### config.mk
export PLATFORM = ihp-sg13g2
export DESIGN_NAME = sauria_cfg_sequencer
export DESIGN_NICKNAME = d
export VERILOG_FILES = /design/src/rtl/sauria_demo_pkg.sv /design/src/rtl/sauria_cfg_table.sv /design/src/rtl/sauria_cfg_sequencer.sv
export SDC_FILE = /design/constraint.sdc
export NUM_CORES = 2
export LEC_CHECK = 0
export ABC_AREA = 1
export BUFFER_PORTS_ARGS = -buffer_cell sg13g2_buf_2
export CAP_MARGIN = 20
export CORE_ASPECT_RATIO = 1.5
export CORE_MARGIN = 35
export CORE_UTILIZATION = 54
export DETAILED_ROUTE_END_ITERATION = 10
export HOLD_SLACK_MARGIN = 0.06
export PLACE_DENSITY = 0.73
export SYNTH_ARGS = -nofsm -noshare
export SYNTH_HDL_FRONTEND = slang
export SYNTH_SLANG_ARGS = --single-unit
### constraint.sdc
create_clock -name clk_i -period 2.1 [get_ports clk_i]
set_input_delay 0.105 -clock clk_i [delete_from_list [all_inputs] [get_ports clk_i]]
set_output_delay 0.105 -clock clk_i [all_outputs]
set_load 0.02 [all_outputs]
### src/rtl/sauria_demo_pkg.sv
// sauria_demo_pkg: shared types and default parameters
// for the SAURIA config sequencer.
package sauria_demo_pkg;

  localparam int DefAddrWidth     = 32;
  localparam int DefDataWidth     = 32;
  localparam int DefNumEntries    = 16;
  localparam int DefNumCtx        = 2;
  localparam int DefVerifyEn      = 1;
  localparam int DefTimeoutCycles = 1024;

  typedef struct packed {
    logic [DefAddrWidth-1:0] addr;
    logic [DefDataWidth-1:0] data;
  } cfg_entry_t;

  typedef enum logic [2:0] {
    S_IDLE,
    S_WR,
    S_RD,
    S_RWAIT,
    S_DONE,
    S_ERR
  } seq_state_e;

endpackage

### src/rtl/sauria_cfg_table.sv
// sauria_cfg_table: per-context (addr, data) entry store,
// one synchronous write port, one combinational read port.
module sauria_cfg_table
  import sauria_demo_pkg::*;
#(
  parameter int AddrWidth = DefAddrWidth,
  parameter int DataWidth = DefDataWidth,
  parameter int CtxW      = 1,
  parameter int IdxW      = 4
) (
  input  logic                 i_clk,
  input  logic                 i_we,
  input  logic [CtxW-1:0]      i_wctx,
  input  logic [IdxW-1:0]      i_widx,
  input  logic [AddrWidth-1:0] i_waddr,
  input  logic [DataWidth-1:0] i_wdata,
  input  logic [CtxW-1:0]      i_rctx,
  input  logic [IdxW-1:0]      i_ridx,
  output logic [AddrWidth-1:0] o_raddr,
  output logic [DataWidth-1:0] o_rdata
);

  typedef struct packed {
    logic [AddrWidth-1:0] addr;
    logic [DataWidth-1:0] data;
  } entry_t;

  localparam int Depth = 2 ** (CtxW + IdxW);

  entry_t r_mem [Depth];
  entry_t w_rd;

  // Table write; contents deliberately carry no reset.
  always_ff @(posedge i_clk) begin
    if (i_we) begin
      r_mem[{i_wctx, i_widx}] <= '{addr: i_waddr, data: i_wdata};
    end
  end

  assign w_rd    = r_mem[{i_rctx, i_ridx}];
  assign o_raddr = w_rd.addr;
  assign o_rdata = w_rd.data;

endmodule

### src/rtl/sauria_cfg_sequencer.sv
// sauria_cfg_sequencer: replays one context of register
// writes (optional read-back) onto the SAURIA cfg port.
module sauria_cfg_sequencer
  import sauria_demo_pkg::*;
#(
  parameter int AddrWidth     = DefAddrWidth,
  parameter int DataWidth     = DefDataWidth,
  parameter int NumEntries    = DefNumEntries,
  parameter int NumCtx        = DefNumCtx,
  parameter int VerifyEn      = DefVerifyEn,
  parameter int TimeoutCycles = DefTimeoutCycles,
  localparam int CtxW = (NumCtx > 1) ? $clog2(NumCtx) : 1,
  localparam int IdxW = $clog2(NumEntries),
  localparam int LenW = IdxW + 1
) (
  input  logic                 clk_i,
  input  logic                 rst_i,
  input  logic                 tbl_we_i,
  input  logic [CtxW-1:0]      tbl_ctx_i,
  input  logic [IdxW-1:0]      tbl_idx_i,
  input  logic [AddrWidth-1:0] tbl_addr_i,
  input  logic [DataWidth-1:0] tbl_data_i,
  input  logic                 start_i,
  input  logic [CtxW-1:0]      ctx_i,
  input  logic [LenW-1:0]      len_i,
  output logic                 req_o,
  output logic                 we_o,
  output logic [AddrWidth-1:0] addr_o,
  output logic [DataWidth-1:0] wdata_o,
  input  logic                 gnt_i,
  input  logic                 rvalid_i,
  input  logic [DataWidth-1:0] rdata_i,
  output logic                 busy_o,
  output logic                 done_o,
  output logic                 err_o,
  output logic [IdxW-1:0]      err_idx_o
);

  localparam int TW = $clog2(TimeoutCycles + 1);

  seq_state_e      r_state;
  logic [CtxW-1:0] r_ctx;
  logic [LenW-1:0] r_len;
  logic [IdxW-1:0] r_idx;
  logic [TW-1:0]   r_tcnt;
  logic            r_req;
  logic            r_we;
  logic            r_busy;
  logic            r_done;
  logic            r_err;
  logic [IdxW-1:0] r_err_idx;

  logic                 w_tbl_we;
  logic [AddrWidth-1:0] w_addr;
  logic [DataWidth-1:0] w_data;
  logic [LenW-1:0]      w_len;
  logic                 w_last;
  logic                 w_tmo;

  assign w_tbl_we = tbl_we_i && !r_busy;
  assign w_len    = (len_i > LenW'(NumEntries)) ? LenW'(NumEntries) : len_i;
  assign w_last   = ({1'b0, r_idx} + LenW'(1)) == r_len;
  assign w_tmo    = r_tcnt == TW'(TimeoutCycles - 1);

  sauria_cfg_table #(
    .AddrWidth(AddrWidth),
    .DataWidth(DataWidth),
    .CtxW     (CtxW),
    .IdxW     (IdxW)
  ) u_table (
    .i_clk  (clk_i),
    .i_we   (w_tbl_we),
    .i_wctx (tbl_ctx_i),
    .i_widx (tbl_idx_i),
    .i_waddr(tbl_addr_i),
    .i_wdata(tbl_data_i),
    .i_rctx (r_ctx),
    .i_ridx (r_idx),
    .o_raddr(w_addr),
    .o_rdata(w_data)
  );

  // Sequencer FSM with index/timeout counters and registered outputs.
  always_ff @(posedge clk_i) begin
    if (rst_i) begin
      r_state   <= S_IDLE;
      r_ctx     <= '0;
      r_len     <= '0;
      r_idx     <= '0;
      r_tcnt    <= '0;
      r_req     <= 1'b0;
      r_we      <= 1'b0;
      r_busy    <= 1'b0;
      r_done    <= 1'b0;
      r_err     <= 1'b0;
      r_err_idx <= '0;
    end else begin
      r_done <= 1'b0;
      r_tcnt <= r_tcnt + TW'(1);
      unique case (r_state)
        S_IDLE: begin
          if (start_i) begin
            r_ctx  <= ctx_i;
            r_len  <= w_len;
            r_idx  <= '0;
            r_err  <= 1'b0;
            r_busy <= 1'b1;
            r_tcnt <= '0;
            if (w_len == '0) begin
              r_state <= S_DONE;
              r_done  <= 1'b1;
            end else begin
              r_state <= S_WR;
              r_req   <= 1'b1;
              r_we    <= 1'b1;
            end
          end
        end
        S_WR: begin
          if (gnt_i) begin
            r_tcnt <= '0;
            if (VerifyEn != 0) begin
              r_state <= S_RD;
              r_we    <= 1'b0;
            end else if (w_last) begin
              r_state <= S_DONE;
              r_req   <= 1'b0;
              r_we    <= 1'b0;
              r_done  <= 1'b1;
            end else begin
              r_idx <= r_idx + IdxW'(1);
            end
          end else if (w_tmo) begin
            r_state   <= S_ERR;
            r_req     <= 1'b0;
            r_we      <= 1'b0;
            r_err     <= 1'b1;
            r_err_idx <= r_idx;
          end
        end
        S_RD: begin
          if (gnt_i) begin
            r_tcnt  <= '0;
            r_state <= S_RWAIT;
            r_req   <= 1'b0;
          end else if (w_tmo) begin
            r_state   <= S_ERR;
            r_req     <= 1'b0;
            r_err     <= 1'b1;
            r_err_idx <= r_idx;
          end
        end
        S_RWAIT: begin
          if (rvalid_i) begin
            r_tcnt <= '0;
            if (rdata_i != w_data) begin
              r_state   <= S_ERR;
              r_err     <= 1'b1;
              r_err_idx <= r_idx;
            end else if (w_last) begin
              r_state <= S_DONE;
              r_done  <= 1'b1;
            end else begin
              r_state <= S_WR;
              r_idx   <= r_idx + IdxW'(1);
              r_req   <= 1'b1;
              r_we    <= 1'b1;
            end
          end else if (w_tmo) begin
            r_state   <= S_ERR;
            r_err     <= 1'b1;
            r_err_idx <= r_idx;
          end
        end
        S_DONE: begin
          r_state <= S_IDLE;
          r_busy  <= 1'b0;
        end
        S_ERR: begin
          r_state <= S_IDLE;
          r_busy  <= 1'b0;
        end
        default: begin
          r_state <= S_IDLE;
          r_req   <= 1'b0;
          r_we    <= 1'b0;
          r_busy  <= 1'b0;
        end
      endcase
    end
  end

  assign req_o     = r_req;
  assign we_o      = r_we;
  assign addr_o    = w_addr;
  assign wdata_o   = w_data;
  assign busy_o    = r_busy;
  assign done_o    = r_done;
  assign err_o     = r_err;
  assign err_idx_o = r_err_idx;

endmodule

* After elaboration in Yosys (flattened, before gate mapping)
Memories as Yosys holds them, arrays and structs flattened. Index checks and enable logic that the tools add are counted.
Cells by class: magnitude comparators 1, equality and inequality tests 17, muxes and demuxes 52, reduce and logical (&&, ||, !) cells 18, bitwise logic cells 3, add/subtract/negate cells 3
Operators with widths (number):
- 2-to-1 mux 11 bit | 3
- one-hot mux 11 bit (3 select lines) | 1
- 2-to-1 mux 4 bit | 8
- != test 32 bit | 1
- 2-to-1 mux 3 bit | 8
- 2-to-1 mux 1 bit | 23
- one-hot mux 4 bit (2 select lines) | 2
- != test 2 bit, second input constant | 7
- AND reduction 7 bit | 2
- one-hot mux 3 bit (4 select lines) | 1
- adder 11 x 1 -> 11 bit, second input constant | 1
- equality test 11 x 10 -> 1 bit, second input constant | 1
- equality test 3 x 2 -> 1 bit, second input constant | 2
- equality test 3 bit, second input constant | 2
- != test 3 bit, second input constant | 2
- OR reduction 3 bit | 2
- adder 4 x 1 -> 5 bit, second input constant | 1
- equality test 5 bit | 1
- greater-than comparator 5 bit, second input constant | 1
- zero test 5 bit | 1
- 2-to-1 mux 5 bit | 1
- one-hot mux 1 bit (5 select lines) | 1
- AND reduction 5 bit | 1
- adder 4 x 1 -> 4 bit, second input constant | 1
- other kinds (14) | 20
Storage, ports and cells: bits of input ports 113, bits in writable memories 2048, output and inout bits 73, memories 1, flip-flop bits (word level) 33
Memory list:
- u_table.r_mem | depth 32, bits a word 64, read ports 1, clocked after memory_dff 0, write ports 1, line sauria_cfg_table.sv:30 | entry_t r_mem [Depth];

* Logic depth before layout (Yosys ltp)
word-level depth 6, mapped depth 26, mapped depth without buffers 21

* Hierarchy
A second synthesis with hierarchy kept.
Unflattened totals: cell total of the unflattened synthesis 11935, area, all modules 206440.4 µm²
By module, submodules not included:
- sauria_cfg_table | area each 202481.6 µm², times used 1, cells each 11641
- sauria_cfg_sequencer | area each 3958.8 µm², times used 1, cells each 294

* Least setup slack after synthesis
Ideal clock, no wire load.
kind flip-flop to flip-flop, from reg r_idx[1], to reg r_err_idx[2], in the netlist err_idx_o[2], arrival 1.784 ns, slack 0.198 ns, clock period less this slack 1.902 ns, required time 1.982 ns, buffers on the path 8, cell stages (with the launch flop) 27, path through dfrbpq_1 > buf_16 > inv_8 > buf_16 > nor2_2 > buf_8 > buf_16 > buf_16 > buf_16 > a22oi_1 > nand3_1 > nand2_1 > nand3_1 > nand2_2 > nand2_2 > nand2_2 > nand2_2 > nor2_2 > nand2_2 > nor2_2 > nand3_1 > buf_4 > nand3_1 > buf_8 > nand2b_2 > nand2_1 > nor2_1
Between the ends: cells in the longest elaborated chain, start to end 4
Ends and longest elaborated chain:
- start, declared | line sauria_cfg_sequencer.sv:44 | logic [IdxW-1:0] r_idx;
- start signal, assigned | line sauria_cfg_sequencer.sv:131 | r_idx <= r_idx + IdxW'(1);
- start signal, assigned | line sauria_cfg_sequencer.sv:165 | r_idx <= r_idx + IdxW'(1);
- memory read (32 x 64 bit)
- != test 32 bit | line sauria_cfg_sequencer.sv:156 | if (rdata_i != w_data) begin
- != test 3 bit (no line)
- AND reduction 3 bit (no line)
- end signal, assigned | line sauria_cfg_sequencer.sv:150 | r_err_idx <= r_idx;
- end signal, assigned | line sauria_cfg_sequencer.sv:159 | r_err_idx <= r_idx;
- end signal, assigned | line sauria_cfg_sequencer.sv:172 | r_err_idx <= r_idx;
- end, declared | line sauria_cfg_sequencer.sv:51 | logic [IdxW-1:0] r_err_idx;
No other way between the ends. A chain may end at the register's enable or synchronous reset.

* Worst setup path in the final report
from reg r_idx[0], to reg r_err_idx[3], in the netlist err_idx_o[3]
The elaborated chain is that of the path after synthesis.

==> summary.md <==
| Metric | Value |
|---|---|
| Residual DRC | `0` |
| CP max stage delay | `around 0.25 ns` |
| Max-slew violation count | `0` |
| Leakage | `8159 nW` |
| Die Ht | `between 700 and 800 µm` |
| CTS H-tree lvls | `6` |
| Die Span X | `around 540 µm` |
| Min cycle time layout | `roughly 2.7 ns` |
| Min setup slack post-route | `-0.6274 ns` |
| P per Cell Area | `between 400 and 500 nW/µm²` |
| Outcome | `complete, but fails checks` |
| Global-route usage over all layers | `14.35%` |
| Mean Syn Cell Area | `roughly 16 µm²` |
| Hold_ws | `roughly 0.22 ns` |
| Cell count after placement | `between 10000 and 15000` |
| Max Freq | `366.7 MHz` |
| Startpoint types | `flop` |
| Layout cell share with drive strength beyond 1 | `between 10% and 20%` |
| Fin. Hold Viols | `0` |
| Failing checks | `max-fanout violations, negative setup slack` |
| Root buf cell | `buf_16` |
| Core ar. | `334500 µm²` |
| Final HPWL DP | `around 370000 µm` |
| Final Cell Area | `roughly 230000 µm²` |
| Yosys warning count | `1` |
| TritonCTS clock tree | `done` |
| CTS Buf Count | `334` |
| DR pass1 iterations | `5` |
| RSZ-0062 raised after global routing | `true` |
| Max_slew headroom | `83.11%` |
| Routability cong. | `about 0.56` |
| Grt total ovfl | `0` |
| Post-synthesis instance area | `181800 µm²` |
| 1st-iter DRT viols | `7818` |
| Worst-margin pin slew | `roughly 0.42 ns` |
| Clock Skews | `about 0.014 ns` |
| Worst-path fanout max | `8` |
| Max-fanout violation count | `1` |
| Wire length per cell after detailed routing | `approximately 33 µm` |
| Sequential area share after synthesis | `~56%` |
| Pin count of the biggest net entering global routing | `9` |
| Critical Path RT | `~2.4 ns` |
| PortBufs | `~190` |
| Post-route insts no fill | `around 15000` |
| CP arrival | `3.03 ns` |
| VDD IR-drop max | `around 0.018 V` |
| Initial antenna violation count | `11` |
| Worst slack, placed | `-1.057 ns` |
| First-pass GRT wire length | `approximately 700000 µm` |
| Clk buf depth | `4` |
| Top_reg_cell synth | `dfrbpq_1` |
| DRT antenna net count | `0` |
| DIE AREA | `~420000 µm²` |
| Netlist cell types | `35` |
| Clock transition at the registers of the reported paths | `approximately 0.030 ns` |
| Slowest-stage cell, CP | `nor2_2` |
| Total Nets Final | `roughly 15000` |
| Tapcells | `0` |
| DR vias | `between 90000 and 100k` |
| # IOs | `between 150 and 200` |
| Period utilisation layout | `129.9%` |
| CP Class | `reg -> reg` |
| # setup viols final | `60` |
| Initial Utilization | `about 54%` |
| Post-DP Area | `between 200000 and 250000 µm²` |
| Worst skew pair latency | `0.43 ns` |
| CTS sink cnt | `approximately 2100` |
| Vias in the first global route | `between 80000 and 90000` |
| Syn Inst Count | `around 11000` |
| Maxcap violations | `0` |
| Vias per Instance | `6.319` |
| WL final | `between 400000 and 500000 µm` |
| # rows | `around 190` |
| Power, Total | `114.4 mW` |
| Area delta synth->final | `28.57%` |
| HP Class | `in -> reg` |
| Flops & latches, synth | `~2100` |
| CP endpoint kind | `flop` |
## path summary, 6_finish.rpt
check / from / to / slack (ns) / depth (start not counted)
setup / recovery: r_idx[0]$_SDFFE_PP0P_ / err_idx_o[3]$_SDFFE_PP0P_ / -0.63 / 28
hold / removal: rst_i / done_o$_SDFF_PP0_ / 0.22 / 3
setup reg to reg: r_idx[0]$_SDFFE_PP0P_ / err_idx_o[3]$_SDFFE_PP0P_ / -0.63 / 28
hold reg to reg: u_table.r_mem[13][57]$_DFFE_PP_ / u_table.r_mem[13][57]$_DFFE_PP_ / 0.28 / 2
## what timing repair did
action                     CTS  global route
hold buffers                85             0
cloned                       0             0
setup endpoints to repair   78           104
hold endpoints to repair   534             0
pin swaps                  136           168
setup buffers               55            64
gates resized for setup    846           301
## per-stage QoR
stage	TNS [ns]	util (%)
after floorplan	0	-
after global placement	-19.79	61.79
after detailed placement	-34.59	61.80
after CTS	-21.71	69.04
after global routing	-33.91	69.85
final	-14.52	69.86
## cell usage after synthesis, types with 50 or more instances
cell / instances / share of area (%)
nand2_1: 2698 / 11
o21ai_1: 2093 / 10
dfrbpq_1: 2081 / 56
nand3_1: 1219 / 6.1
buf_1: 876 / 3.5
nand2b_1: 832 / 4.2
a21oi_1: 482 / 2.4
inv_1: 298 / 0.89
nor2_1: 139 / 0.55
a22oi_1: 127 / 0.76
nand2_2: 78 / 0.47
buf_8: 76 / 0.99
buf_4: 69 / 0.55
and2_1: 64 / 0.32
buf_2: 50 / 0.25
## cell type report
| class | instances | area [µm²] |
|---|---|---|
| Sequential cell | 2081 | 102000 |
| Fill cell | 15030 | 100800 |
| Multi-Input combinational cell | 7899 | 67730 |
| Timing Repair Buffer | 2302 | 30370 |
| Clock buffer | 370 | 16780 |
| Tie cell | 2081 | 15100 |
| Inverter | 304 | 1749 |
| Antenna cell | 4 | 21.77 |
| Clock inverter | 1 | 5.443 |
## logic make-up (layout without fill, tap and decap cells)
family,after synthesis,count (layout),share of synthesized area [%]
simple gates,5149,5149,23.00
compound gates,2739,2739,13.90
flops,2081,2081,56.09
buf+inv,1403,2977,6.911
xor+xnor,8,8,0.06388
mux,3,3,0.02995
other cells,1,2085,0.003993
## state kept, by name (all words and copies together) (netlist names)
register / cells
r_len: 5
r_idx: 4
busy_o: 1
err_idx_o: 4
req_o: 1
u_table.r_mem: 2048
we_o: 1
err_o: 1
r_tcnt: 11
r_ctx: 1
r_state: 3
done_o: 1
## report_power, final
| part | total [mW] | switching, mW | internal, mW |
|---|---|---|---|
| Combinational | 10.4 | 5.71 | 4.68 |
| Clock | 38.4 | 12.7 | 25.6 |
| Sequential | 65.7 | 2.61 | 63.1 |
| Total | 114 | 21.1 | 93.4 |
## placed cells by master, fill, tap and decap left out, drive strengths merged
cell type and count:
xnor2 6, nand2 2776, dfrbpq 2081, a221oi 7
nand2b 840, buf 2587, nand3 1219, a22oi 127
nor4 1, xor2 2, nor3 42, mux2 3
or2 1, and2 64, nand3b 2, nor2 160
o21ai 2093, inv 305, a21oi 509, a21o 3
nor2b 43, nand4 1, tiehi 2081, dlygate4sd3 85
antennanp 4
## critical path: cells and delay by family, from the launching register on
kind / cells / cell delay (ns)
and+or+nand+nor: 16 / 1.28
AOI/OAI and AO/OA: 1 / 0.06
buffers and inverters: 11 / 1.02
DFF: 1 / 0.20
## routing by layer
layer   GRT usage (%)  up-vias  wire length, µm
Metal5        0.01823        -              902
Metal4          1.448      107            47230
Metal3          21.13     5279           201000
Metal2          36.31    44980           246000
Metal1              -    44680                -
(Power assumes the default switching activity.)
